--- src/rtl/seq_alu_param.sv ---
// Handshaked, parametrised ALU: single-cycle logic/arith ops, bit-serial shifts
// and a radix-2 shift-add multiplier behind an IDLE/EXEC/DONE controller.
module seq_alu_param #(
  parameter int WIDTH = 8,
  parameter int SHW   = $clog2(WIDTH)
) (
  input  logic             clk,
  input  logic             rst,
  input  logic             in_valid,
  output logic             in_ready,
  input  logic [WIDTH-1:0] a,
  input  logic [WIDTH-1:0] b,
  input  logic [3:0]       func,
  output logic             out_valid,
  input  logic             out_ready,
  output logic [WIDTH-1:0] result,
  output logic [WIDTH-1:0] result_hi,
  output logic             carry_out,
  output logic             zero,
  output logic             negative,
  output logic             overflow,
  output logic             err
);

  localparam logic [3:0] OP_ADD = 4'b0000;
  localparam logic [3:0] OP_SUB = 4'b0001;
  localparam logic [3:0] OP_PASS = 4'b0010;
  localparam logic [3:0] OP_SHL = 4'b0011;
  localparam logic [3:0] OP_SHR = 4'b0100;
  localparam logic [3:0] OP_AND = 4'b0101;
  localparam logic [3:0] OP_NOT = 4'b0110;
  localparam logic [3:0] OP_OR  = 4'b0111;
  localparam logic [3:0] OP_MUL = 4'b1000;
  localparam logic [3:0] OP_ASR = 4'b1001;
  localparam logic [SHW:0] MUL_CNT = (SHW+1)'(WIDTH);

  typedef enum logic [1:0] {IDLE = 2'd0, EXEC = 2'd1, DONE = 2'd2} state_t;

  state_t               state_r, state_s;
  logic                 in_ready_r, out_valid_r, in_ready_s, out_valid_s;
  logic [WIDTH-1:0]     a_r, sh_r, result_r, result_hi_r;
  logic [3:0]           func_r;
  logic [2*WIDTH-1:0]   prod_r, prod_next_s;
  logic [SHW:0]         cnt_r;
  logic                 carry_r, zero_r, negative_r, overflow_r, err_r;
  logic [WIDTH:0]       sum_s, diff_s, mul_sum_s;
  logic [WIDTH-1:0]     single_res_s, sh_next_s;
  logic                 single_carry_s, single_ovf_s, single_err_s, sh_out_s;
  logic                 accept_s, is_shift_s, multi_s, last_step_s;

  assign in_ready  = in_ready_r;
  assign out_valid = out_valid_r;
  assign result    = result_r;
  assign result_hi = result_hi_r;
  assign carry_out = carry_r;
  assign zero      = zero_r;
  assign negative  = negative_r;
  assign overflow  = overflow_r;
  assign err       = err_r;

  assign accept_s    = in_valid && in_ready_r;
  assign is_shift_s  = (func == OP_SHL) || (func == OP_SHR) || (func == OP_ASR);
  assign multi_s     = (func == OP_MUL) || (is_shift_s && (b[SHW-1:0] != {SHW{1'b0}}));
  assign last_step_s = (cnt_r == {{SHW{1'b0}}, 1'b1});

  // State register
  always_ff @(posedge clk) begin
    if (rst) state_r <= IDLE;
    else     state_r <= state_s;
  end

  // Next-state logic
  always_comb begin
    state_s = state_r;
    case (state_r)
      IDLE: begin
        if (accept_s) state_s = multi_s ? EXEC : DONE;
        else          state_s = IDLE;
      end
      EXEC: begin
        if (last_step_s) state_s = DONE;
        else             state_s = EXEC;
      end
      DONE: begin
        if (out_ready) state_s = IDLE;
        else           state_s = DONE;
      end
      default: state_s = IDLE;
    endcase
  end

  // Handshake outputs decoded from the upcoming state
  always_comb begin
    in_ready_s  = (state_s == IDLE);
    out_valid_s = (state_s == DONE);
  end

  // Registered handshake outputs; in_ready stays low during reset itself
  always_ff @(posedge clk) begin
    if (rst) begin
      in_ready_r  <= 1'b0;
      out_valid_r <= 1'b0;
    end else begin
      in_ready_r  <= in_ready_s;
      out_valid_r <= out_valid_s;
    end
  end

  // Single-cycle results from the live operands (used on the accept edge)
  always_comb begin
    sum_s          = {1'b0, a} + {1'b0, b};
    diff_s         = {1'b0, a} - {1'b0, b};
    single_res_s   = {WIDTH{1'b0}};
    single_carry_s = 1'b0;
    single_ovf_s   = 1'b0;
    single_err_s   = 1'b0;
    case (func)
      OP_ADD: begin
        single_res_s   = sum_s[WIDTH-1:0];
        single_carry_s = sum_s[WIDTH];
        single_ovf_s   = (a[WIDTH-1] == b[WIDTH-1]) && (sum_s[WIDTH-1] != a[WIDTH-1]);
      end
      OP_SUB: begin
        single_res_s   = diff_s[WIDTH-1:0];
        single_carry_s = diff_s[WIDTH];
        single_ovf_s   = (a[WIDTH-1] != b[WIDTH-1]) && (diff_s[WIDTH-1] != a[WIDTH-1]);
      end
      OP_PASS, OP_SHL, OP_SHR, OP_ASR: single_res_s = a;
      OP_AND:  single_res_s = a & b;
      OP_NOT:  single_res_s = ~a;
      OP_OR:   single_res_s = a | b;
      OP_MUL:  single_res_s = {WIDTH{1'b0}};
      default: single_err_s = 1'b1;
    endcase
  end

  // One iteration of the shifter and of the shift-add multiplier
  always_comb begin
    sh_next_s = sh_r;
    sh_out_s  = 1'b0;
    case (func_r)
      OP_SHL: begin
        sh_next_s = {sh_r[WIDTH-2:0], 1'b0};
        sh_out_s  = sh_r[WIDTH-1];
      end
      OP_SHR: begin
        sh_next_s = {1'b0, sh_r[WIDTH-1:1]};
        sh_out_s  = sh_r[0];
      end
      OP_ASR: begin
        sh_next_s = {sh_r[WIDTH-1], sh_r[WIDTH-1:1]};
        sh_out_s  = sh_r[0];
      end
      default: begin
        sh_next_s = sh_r;
        sh_out_s  = 1'b0;
      end
    endcase
    mul_sum_s   = {1'b0, prod_r[2*WIDTH-1:WIDTH]} +
                  (prod_r[0] ? {1'b0, a_r} : {(WIDTH+1){1'b0}});
    prod_next_s = {mul_sum_s, prod_r[WIDTH-1:1]};
  end

  // Operand capture, iteration state and registered result/flags
  always_ff @(posedge clk) begin
    if (rst) begin
      a_r         <= {WIDTH{1'b0}};
      sh_r        <= {WIDTH{1'b0}};
      prod_r      <= {(2*WIDTH){1'b0}};
      func_r      <= 4'b0000;
      cnt_r       <= {(SHW+1){1'b0}};
      result_r    <= {WIDTH{1'b0}};
      result_hi_r <= {WIDTH{1'b0}};
      carry_r     <= 1'b0;
      zero_r      <= 1'b0;
      negative_r  <= 1'b0;
      overflow_r  <= 1'b0;
      err_r       <= 1'b0;
    end else if (state_r == IDLE && accept_s) begin
      a_r    <= a;
      sh_r   <= a;
      prod_r <= {{WIDTH{1'b0}}, b};
      func_r <= func;
      cnt_r  <= (func == OP_MUL) ? MUL_CNT : {1'b0, b[SHW-1:0]};
      if (!multi_s) begin
        result_r    <= single_res_s;
        result_hi_r <= {WIDTH{1'b0}};
        carry_r     <= single_carry_s;
        overflow_r  <= single_ovf_s;
        err_r       <= single_err_s;
        zero_r      <= !single_err_s && (single_res_s == {WIDTH{1'b0}});
        negative_r  <= single_res_s[WIDTH-1];
      end
    end else if (state_r == EXEC) begin
      cnt_r  <= cnt_r - {{SHW{1'b0}}, 1'b1};
      sh_r   <= sh_next_s;
      prod_r <= prod_next_s;
      if (last_step_s) begin
        overflow_r <= 1'b0;
        err_r      <= 1'b0;
        if (func_r == OP_MUL) begin
          result_r    <= prod_next_s[WIDTH-1:0];
          result_hi_r <= prod_next_s[2*WIDTH-1:WIDTH];
          carry_r     <= 1'b0;
          zero_r      <= (prod_next_s == {(2*WIDTH){1'b0}});
          negative_r  <= prod_next_s[2*WIDTH-1];
        end else begin
          result_r    <= sh_next_s;
          result_hi_r <= {WIDTH{1'b0}};
          carry_r     <= sh_out_s;
          zero_r      <= (sh_next_s == {WIDTH{1'b0}});
          negative_r  <= sh_next_s[WIDTH-1];
        end
      end
    end
  end

endmodule

--- config.mk ---
export PLATFORM = ihp-sg13g2
export DESIGN_NAME = seq_alu_param
export DESIGN_NICKNAME = d
export VERILOG_FILES = /design/src/rtl/seq_alu_param.sv
export SDC_FILE = /design/constraint.sdc
export NUM_CORES = 1
export LEC_CHECK = 0
export BUFFER_PORTS_ARGS = -buffer_cell sg13g2_buf_4
export CORE_ASPECT_RATIO = 2
export CORE_MARGIN = 24
export CORE_UTILIZATION = 35
export CTS_CLUSTER_DIAMETER = 60
export DETAILED_ROUTE_END_ITERATION = 7
export SLEW_MARGIN = 0
export SYNTH_ARGS = -nofsm -noshare
export SYNTH_HDL_FRONTEND = slang
export SYNTH_SLANG_ARGS = --single-unit
--- constraint.sdc ---
create_clock -name clk -period 3.3 [get_ports clk]
set_input_delay 0.66 -clock clk [delete_from_list [all_inputs] [get_ports clk]]
set_output_delay 0.66 -clock clk [all_outputs]
set_load 0.05 [all_outputs]
==> results.md, run 1 <==
* Outcome: completed
* Clk slew on worst S/H paths at 20 ps
* Worst Setup Path Type: input port to flop
* Worst setup path startpoint: b[0]
* Pwr dens at approximately 230 mW/mm²
* # Max-Cap Violations at 0
* Crit Path Max Fanout at 8
* CTS tree: done
* Setup ws final at 1090 ps
* Cell mode on critical path: a21oi_1
* Metal4 wire len at 2.93 mm
* Synth area leaders: dfrbpq_1, a21oi_1, nor2_1, nand2_1, o21ai_1
* Unrepaired setup endpoints after global routing: no
* First-pass iteration count of the detailed router at 5
* Most common cell after layout, fill and taps aside: nor2_1
* Setup TNS at 0 ps
* Share of the synthesized area in the top cell type at 0.337
* Worst vdd ir at 2.34 mV
* Synthesized area at 0.00929 mm²
* CTS Sinks at 64
* Minimum clock period at 2210 ps
* Crit start category: input port
* Initial Util at 0.356
* Core outline area at 0.0261 mm²
* Worst flop-to-flop path startpoint: state_r[1]
* Max H-tree Level at 4
* Max-slew violations at 0
* Final core occ at 0.421
* Worst-Margin Slew at 603 ps
* IO Pins at 47
* Post-synthesis sequential area ratio at 0.337
* Max-fanout violation count at 0
* Cell depth of the worst setup path at 12
* Top_reg_cell synth: dfrbpq_1
* Setup bufs post-CTS at 0
* Crit path capture: zero
* Syn Area/Cell at between 10 and 15 µm²
* Ys Warns at 1
* Slowest stage delay, CP at 210 ps
* Hold_ws at a little over 300 ps
* Worst path top cell family by delay: simple AND/OR/NAND/NOR gates
* Initial antenna violation count at 0
* Iteration-0 DRC Markers at 527
* # rows at 60
* #FFs+latches synth at between 60 and 70
* Gr ovfl total at 0
* Clock Skew at 3.95 ps
* Antenna viol nets, final at 0
* Die ar. at 0.0454 mm²
* Post-synth top area cell: dfrbpq_1
* WL Metal2 at around 13 mm
* Commonest cells after routing, fill and taps aside: nor2_1, nand2_1, a21oi_1, dfrbpq_1, tiehi
* Die X at roughly 160 µm
* Setup violators final at 0
* RR Endpoint: zero
* GPL Wtd Cong at just under 0.6
* Pin count of the biggest net entering global routing at 9
* FF/Latch Area at ~0.0031 mm²
* Max_slew headroom at 0.760
* Filler Cells Inserted at roughly 1.7k
* Antenna diodes at 0
* Via density at around 6.8
* CTS Buf Count at 25
* WP data arrival at 2370 ps
* Period Utilization, post-route at 0.669
* CP Buf/Inv Count at 3
* First-pass GRT wire length at 36.0 mm
* CP cell instances: buf_4 -> buf_1 -> nor3_1 -> a21oi_1 -> a21oi_1 -> o21ai_1 -> and2_1 -> buf_1 -> a21oi_1 -> and4_1 -> nand4_1 -> nand3_1
* Routed wl Metal3 at 8.21 mm
* Crit end category: flop
* Hpwl dp at 20.1 mm
* P&R area growth vs syn at 18.3%
* CP max stage cell: nor3_1
* Pre-CTS setup slack at approximately 840 ps
* Vias in the first global route at 5039
* Final WL at about 25 mm
* HP Class: flop to flop
* CP required at 3460 ps
* Number of well taps at 0
* Chip Height at 278 µm
* Root buffer cell: buf_8
* Final net count at 864
* Hold Vio Cnt, Final at 0
* Worst skew pair latency at 280 ps
* Fmax at 453 MHz
* R2R cell count at 10
* IO Port Bufs at 46
* Total power at ~2500 µW
* # DRC at 0
* Static leakage at 0.989 µW
* Footprint of the multi-input gates at roughly 0.0053 mm²
* Post-CTS Resized at 0
* Share of cells above drive strength 1 at 0.100
* Mapped Cells at 709
* Max Buffers Root-to-Sink at 3
* Reg2reg setup slack at between 1000 and 1500 ps
* Vias at 5662
* Per-cell routed wire length at roughly 29 µm
* Hold_buf cts at 0
* Overall routing resource usage at 0.0728
* Cell variety after synth at 36
## sequential cells by signal (all words and copies together), names as in the netlist
name and cells:
sh_r 8, err 1, zero 1, cnt_r 4, in_ready 1, prod_r 16, state_r 2, negative 1
overflow 1, result 8, result_hi 8, a_r 8, func_r 4, carry_out 1
## metal layers
metal   global-route usage  vias to the layer above  part of all wire
Metal5                   0                        -                 0
Metal4              0.0141                        0              0.12
Metal1                   -                     2733                 -
Metal3              0.0812                      328              0.33
Metal2               0.212                     2601              0.55
## where the power goes
group	internal, µW	total, µW	switching, µW
Sequential	1100	1120	24.3
Combinational	118	326	208
Clock	726	1030	298
## cell families after synthesis
kind of cell,Yosys count,share of synthesized area
DFF,64,0.337
buffers and inverters,98,0.0865
and+or+nand+nor,312,0.290
xor gates and xnor gates,29,0.0453
AOI/OAI and AO/OA,192,0.214
other,1,0.000781
muxes,13,0.0254
## cells in the mapped netlist, types with 2 or more instances
cell type and number:
a21o_1 5, a21oi_1 73, a221oi_1 30, a22oi_1 34, and2_1 14, and3_1 2, and4_1 6, buf_1 42
buf_2 9, buf_4 3, buf_8 7, dfrbpq_1 64, inv_1 33, inv_2 4, mux2_1 13, nand2_1 74
nand2_2 2, nand2b_1 15, nand2b_2 3, nand3_1 24, nand3b_1 11, nand4_1 10, nor2_1 87, nor2b_1 12
nor3_1 28, nor4_1 11, o21ai_1 49, or2_1 7, or3_1 2, or4_1 2, xnor2_1 20, xor2_1 9
## final cells by class
class / count / area share
sequential: 64 / 0.285
clock buffer: 25 / 0.0695
tie: 64 / 0.0423
inverter: 37 / 0.0190
multi-input combinational: 546 / 0.486
timing repair buffer: 102 / 0.0979
## through the flow
step                area (µm²)  cells
floorplan                 9750    772
global placement         10200    813
detailed placement       10200    813
CTS                      11000    838
global route             11000    838
finish                   11000    838
## worst min-delay path by stage
stage / start / to / slack [ps] / cells past startpoint
6_report: result_hi[7] / result_hi[7] / 300 / 2
4_1_cts: result_hi[6] / result_hi[6] / 300 / 2
5_1_grt: result_hi[6] / result_hi[6] / 320 / 2
3_3_place_gp: result_hi[6] / result_hi[6] / 290 / 2
3_5_place_dp: result_hi[0] / result_hi[0] / 300 / 2
2_1_floorplan: a_r[3] / a_r[3] / 300 / 2
## worst min-delay path: stages, from the launching register on
cell and delay [ps]:
dfrbpq_1 170, nand2_1 40, a21oi_1 50
No activity file was read; power rests on OpenSTA's default activity.
==> inputs of run 2 (changes only) <==
==> constraint.sdc (replaced) <==
create_clock -name clk -period 2.32 [get_ports clk]
set_input_delay 0.464 -clock clk [delete_from_list [all_inputs] [get_ports clk]]
set_output_delay 0.464 -clock clk [all_outputs]
set_load 0.05 [all_outputs]
==> run 2 against run 1 <==
Die area is the same. Clock skew shrank 0.82 ps. Design area grew 0.79%. Critical path depth shrank 3. Setup slack lost 700 ps. Hold slack lost 0.87 ps. Power grew 42%. Largest cell class unchanged. Highest routed layer unchanged.
==> results.md, run 2 (same netlist as run 1, synthesis figures left out) <==
* Routed wl Metal3 at 8.25 mm (+0.51%)
* Fmax at 517 MHz
* Filler Cells Inserted at 1672 (-1.2%)
* Commonest cells after routing, fill and taps aside: nor2_1, nand2_1, a21oi_1, buf_1
* Setup TNS at 0 ps (unchanged)
* Setup ws final at 386 ps (-705 ps)
* Final net count at 876 (+1.4%)
* Hold_buf cts at 0 (unchanged)
* CTS Buf Count at 25 (unchanged)
* Chip Height at 278 µm (unchanged)
* Max FFs per register at 16 (unchanged)
* Max_slew headroom at 0.763 (+0.00300)
* Crit Path Max Fanout at 8 (unchanged)
* Reg2reg setup slack at 390 ps (-950 ps)
* IO Pins at 47 (unchanged)
* Worst Hold End: result_hi[0]
* Max-slew violations at 0 (unchanged)
* Hold Path Cell Cnt at 2 (unchanged)
* WL Metal2 at 13.7 mm (+2.2%)
* Hold Vio Cnt, Final at 0 (unchanged)
* Static leakage at 0.989 µW (about the same)
* CP required at 2480 ps (-980 ps)
* Crit start category: flop
* Metal4 wire len at 2.68 mm (-8.6%)
* Max H-tree Level at 4 (unchanged)
* # rows at 60 (unchanged)
* P&R area growth vs syn at 19.3%
* Via density at 6.62 (-2.0%)
* Initial antenna violation count at 0 (unchanged)
* WP data arrival at 2100 ps (-270 ps)
* Outcome: completed
* FF/Latch Area at 0.00314 mm² (unchanged)
* Most flop-heavy register: prod_r
* CTS tree: done
* Footprint of the multi-input gates at 0.00535 mm² (unchanged)
* Die X at 163 µm (unchanged)
* Worst skew pair latency at 280 ps (about the same)
* Final WL at 24.7 mm (+0.34%)
* Crit end category: flop
* Setup violators final at 0 (unchanged)
* RR Endpoint: zero
* Antenna viol nets, final at 0 (unchanged)
* CTS Sinks at 64 (unchanged)
* GPL Wtd Cong at 0.578 (-1.9%)
* # DRC at 0 (unchanged)
* Per-cell routed wire length at 29.0 µm (-1.1%)
* Minimum clock period at ~1900 ps
* Pwr dens at 317 mW/mm² (+41%)
* Overall routing resource usage at 0.0746 (+0.00178)
* Worst-Margin Slew at 595 ps (-7.51 ps)
* Setup bufs post-CTS at 0 (unchanged)
* Worst Setup Path Type: flop to flop
* Most common cell after layout, fill and taps aside: nor2_1
* Period Utilization, post-route at 0.834
* Pre-CTS setup slack at 199 ps (-643 ps)
* # Max-Cap Violations at 0 (unchanged)
* Max Buffers Root-to-Sink at 3 (unchanged)
* Hpwl dp at 20.5 mm (+2.1%)
* Initial Util at 0.356 (unchanged)
* Core outline area at 0.0261 mm² (unchanged)
* HP Class: flop to flop
* Vias in the first global route at 5249 (+4.2%)
* First-pass GRT wire length at 37.1 mm (+3.1%)
* Die ar. at 0.0454 mm² (unchanged)
* Worst vdd ir at 6.46 mV (+180%)
* Clock Skew at 3.13 ps (-0.823 ps)
* Iteration-0 DRC Markers at 443 (-16%)
* Antenna diodes at 0 (unchanged)
* First-pass iteration count of the detailed router at 4 (-1)
* Root buffer cell: buf_8
* Number of well taps at 0 (unchanged)
* Final core occ at 0.424 (+0.00333)
* IO Port Bufs at 46 (unchanged)
* Gr ovfl total at 0 (unchanged)
* Max-fanout violation count at 0 (unchanged)
* Worst hold start: result_hi[0]
* Hold_ws at 301 ps (-0.874 ps)
* Share of cells above drive strength 1 at 0.0988 (-0.00142)
* Worst flop-to-flop path startpoint: func_r[2]
* Post-CTS Resized at 0 (unchanged)
* Vias at 5630 (-0.57%)
* R2R cell count at 9 (-1)
* Unrepaired setup endpoints after global routing: no
* Pin count of the biggest net entering global routing at 9 (unchanged)
* Clk slew on worst S/H paths at 20 ps (about the same)
==> run 2: cell types whose count changed in the layout (fill, tap and decap cells not counted), sizes merged <==
| cell | change |
|---|---|
| buf | +12 |
==> run 2: power breakdown <==
group / internal, µW / total (µW) / switching (µW)
Combinational: 171 / 470 / 299
Clock: 1030 / 1440 / 409
Sequential: 1560 / 1600 / 35.0
Total: 2770 / 3510 / 743
==> run 2: layout make-up <==
type / count / share of cell area
repair buffers: 114 / 0.105
tie cells: 64 / 0.0419
flip-flops and latches: 64 / 0.283
multi-input cells: 546 / 0.482
inverters: 37 / 0.0188
clock buffers: 25 / 0.0689
==> run 2: how the worst max path moves through the flow <==
stage                     startpoint       end  slack [ps]  cells past startpoint
after CTS                  func_r[0]      zero         410                      9
after global routing       func_r[2]      zero         260                      9
after floorplan                 b[0]  negative         400                     10
final                      func_r[2]      zero         390                      9
after detailed placement        a[0]  overflow         200                     11
after global placement          a[0]  overflow         220                     11
==> run 2: per-layer routing <==
| layer | share of wire | global-route usage | vias to the layer above |
|---|---|---|---|
| Metal5 | 0 | 0 | - |
| Metal4 | 0.11 | 0.0123 | 0 |
| Metal3 | 0.33 | 0.0858 | 281 |
| Metal2 | 0.56 | 0.216 | 2584 |
| Metal1 | - | - | 2765 |
==> run 2: stage by stage <==
stage / std cells / area, µm² / total power (µW)
after global routing: 850 / 11100 / 3630
final: 850 / 11100 / 3510
after detailed placement: 825 / 10300 / 2070
after global placement: 825 / 10300 / 2070
after floorplan: 772 / 9750 / 1920
after CTS: 850 / 11100 / 3520
==> run 2: critical path, cell delays in order (launching register included) <==
cell and delay (ps):
dfrbpq_1 210, nand2b_1 70, o21ai_1 130, and2_1 230
mux2_1 260, nor4_1 220, nand4_1 190, nor4_1 330
o21ai_1 120, nand3_1 50
==> inputs of run 3 (changes only) <==
--- a/config.mk
+++ b/config.mk
@@ -5,6 +5,7 @@
 export SDC_FILE = /design/constraint.sdc
 export NUM_CORES = 1
 export LEC_CHECK = 0
+export ABC_AREA = 1
 export BUFFER_PORTS_ARGS = -buffer_cell sg13g2_buf_4
 export CORE_ASPECT_RATIO = 2
 export CORE_MARGIN = 24
==> constraint.sdc (replaced) <==
create_clock -name clk -period 2 [get_ports clk]
set_input_delay 0.4 -clock clk [delete_from_list [all_inputs] [get_ports clk]]
set_output_delay 0.4 -clock clk [all_outputs]
set_load 0.05 [all_outputs]
==> run 3 against run 2 <==
Clock-buffer cell count is the same. Sequential share of layout area rose by 3.0 points. Combinational power up 11%. Global-route usage down 0.68 points. Design area fell by 9.6%. Die area fell by 9.6%. Sequential power increased by 17%. Clock skew barely moved. First-iteration DRC count decreased by 22%. Critical path type is now input port to flop.
==> results.md, run 3 <==
* CP required at 2160 ps (-320 ps)
* Setup bufs post-CTS at 0 (unchanged)
* Hold_ws at 301 ps (+0.0680 ps)
* Worst setup path startpoint: func[0]
* Antenna viol nets, final at 0 (unchanged)
* Mapped Cells at 618 (-13%)
* Crit path capture: zero
* Crit Path Max Fanout at 6 (-2)
* Crit start category: input port
* Die X at 156 µm (-4.5%)
* Root buffer cell: buf_8
* P_int at 3210 µW (+16%)
* GPL Wtd Cong at 0.508 (-12%)
* Pwr dens at 406 mW/mm² (+28%)
* Number of well taps at 0 (unchanged)
* Max Buffers Root-to-Sink at 3 (unchanged)
* Vias at 4623 (-18%)
* Syn Area/Cell at 13.2 µm² (+0.52%)
* Worst flop-to-flop path startpoint: prod_r[0]
* Max H-tree Level at 4 (unchanged)
* Chip Height at 264 µm (-5.3%)
* Crit end category: flop
* Commonest cells after routing, fill and taps aside: inv_1, nand2_1, a21oi_1, dfrbpq_1, tiehi
* Gr ovfl total at 0 (unchanged)
* Share of cells above drive strength 1 at 0.173 (+0.0741)
* Max-fanout violation count at 0 (unchanged)
* CTS tree: done
* Compound-gate portion of the synthesized area at 0.206 (-0.00804)
* HP Class: flop to flop
* Final net count at 795 (-9.2%)
* Synth area leaders: dfrbpq_1, a21oi_1, nand2_1, o21ai_1, nor2_1
* Top_reg_cell synth: dfrbpq_1
* Setup violators final at 0 (unchanged)
* Seq pwr share at 0.460 (+0.005)
* WP data arrival at 1840 ps (-260 ps)
* Worst Setup Path Type: input port to flop
* Psw at 854 µW (+15%)
* R2R cell count at 16 (+7)
* IO Pins at 47 (unchanged)
* Period Utilization, post-route at 0.840
* CTS Buf Count at 25 (unchanged)
* Reg2reg setup slack at 380 ps (about the same)
* #FFs+latches synth at 64 (unchanged)
* Vias in the first global route at 4283 (-18%)
* Share of the synthesized area in the top cell type at 0.385 (+0.0477)
* Max FFs per register at 16 (unchanged)
* Hold Vio Cnt, Final at 0 (unchanged)
* Top-count cell post-synth: inv_1
* Setup TNS at 0 ps (unchanged)
* Sw frac at 0.210 (-0.00161)
* Largest family of logic cells by synthesized area: simple AND/OR/NAND/NOR gates
* Die ar. at 0.0411 mm² (-9.6%)
* Via density at 6.01 (-9.2%)
* P&R area growth vs syn at 23.0%
* Outcome: completed
* Cell variety after synth at 35 (-2.8%)
* Clk slew on worst S/H paths at 20 ps (about the same)
* First-pass iteration count of the detailed router at 5 (+1)
* Synthesized area at 0.00814 mm² (-12%)
* IO Port Bufs at 46 (unchanged)
* # rows at 56 (-6.7%)
* Worst skew pair latency at 280 ps (about the same)
* XOR/XNOR share of the synthesized area at 0.0285 (-0.0168)
* Max_slew headroom at 0.859 (+0.0967)
* Post-synth top area cell: dfrbpq_1
* Worst-Margin Slew at 353 ps (-242 ps)
* Clk pwr share at 0.411 (about the same)
* First-pass GRT wire length at 30.3 mm (-18%)
* Hold_buf cts at 0 (unchanged)
* Antenna diodes at 0 (unchanged)
* Initial antenna violation count at 0 (unchanged)
* Most flop-heavy register: prod_r
* Core outline area at 0.0228 mm² (-13%)
* # Max-Cap Violations at 0 (unchanged)
* Simple logic cell fraction of the synthesized area at 0.268 (-0.0225)
* Fmax at roughly 600 MHz
* Post-synthesis sequential area ratio at 0.385 (+0.0477)
* # DRC at 0 (unchanged)
* Share of total power in combinational logic at 0.128 (-0.006)
* Pin count of the biggest net entering global routing at 9 (unchanged)
* Static leakage at 0.836 µW (-15%)
* Ys Warns at 1 (unchanged)
* Most common cell after layout, fill and taps aside: inv_1
* Hold Path Cell Cnt at 2 (unchanged)
* Overall routing resource usage at 0.0678 (-0.00679)
* Max-slew violations at 0 (unchanged)
* Iteration-0 DRC Markers at 347 (-22%)
* RR Endpoint: negative
* CTS Sinks at 64 (unchanged)
* Filler Cells Inserted at 1485 (-11%)
* Per-cell routed wire length at 26.2 µm (-9.6%)
* Initial Util at 0.358 (+0.00208)
* Clock Skew at 3.31 ps (+0.182 ps)
* Hpwl dp at 16.7 mm (-18%)
* Worst vdd ir at 8.13 mV (+26%)
* Mux share of post-synthesis cell area at 0 (-0.0254)
* Minimum clock period at 1680 ps
* Top post-synthesis cells by count: inv_1, nand2_1, a21oi_1
* Unrepaired setup endpoints after global routing: no
* Final WL at 20.2 mm (-18%)
* Post-CTS Resized at 0 (unchanged)
[run 3: changes by cell type after synthesis, moves of 10 or more]
cell	delta
inv_1	+46
nand2_2	+32
nor2_1	-27
buf_1	-25
nor3_1	-19
a221oi_1	-15
and2_1	-13
mux2_1	-13
a22oi_1	-10
[run 3: worst min path at each step]
stage	start	end	slack, ps
CTS	func[0]	func_r[0]	300
detailed placement	result_hi[2]	result_hi[2]	300
finish	result_hi[2]	result_hi[2]	300
global placement	result_hi[6]	result_hi[6]	300
global route	func[0]	func_r[0]	300
floorplan	a_r[4]	a_r[4]	290
[run 3: power by group through the flow]
stage	Sequential [µW]	Combinational (µW)	Clock [µW]
finish	1870	522	1670
global route	1880	575	1750
floorplan	1920	316	0
global placement	1890	517	0
CTS	1870	521	1690
detailed placement	1880	518	0
[run 3: worst max-delay path, stage by stage]
cell and delay (ps):
buf_4 70, inv_1 90, nor2_1 60, nand2_1 110, inv_1 140, a21oi_1 90, nand4_1 170, nor2_1 90
nand2_1 60, nor4_1 140, buf_1 110, nand3_1 90, nor2_1 80, nand2b_1 90, a21oi_2 60
[run 3: cell families (layout without fill, tap and decap cells)]
kind of cell              Yosys count  in the layout
AOI/OAI and AO/OA                 168            168
buffers and inverters             119            207
and+or+nand+nor                   250            250
xor gates and xnor gates           16             16
DFF                                64             64
other                               1             64
[run 3: layer usage]
layer | vias up | global-route usage | routed length, µm
Metal1 | 2351 | - | -
Metal2 | 2030 | 0.199 | 11300
Metal3 | 242 | 0.0746 | 6560
Metal4 | 0 | 0.0129 | 2310
Metal5 | - | 0 | 0
[run 3: cell type report]
class	instances	area, µm²	area share
Multi-Input combinational cell	434	4090	0.409
Sequential cell	64	3140	0.313
Timing Repair Buffer	94	1040	0.103
Clock buffer	25	764	0.0763
Inverter	88	521	0.0520
Tie cell	64	464	0.0464
[run 3: per-stage QoR]
stage	cells	total power [µW]	worst slack (ps)	cell area, µm²	util
global route	769	4210	140	10000	0.440
CTS	769	4080	347	10000	0.440
finish	769	4070	319	10000	0.440
floorplan	681	2230	411	8600	-
detailed placement	744	2400	60.0	9250	0.406
global placement	744	2400	113	9250	0.406
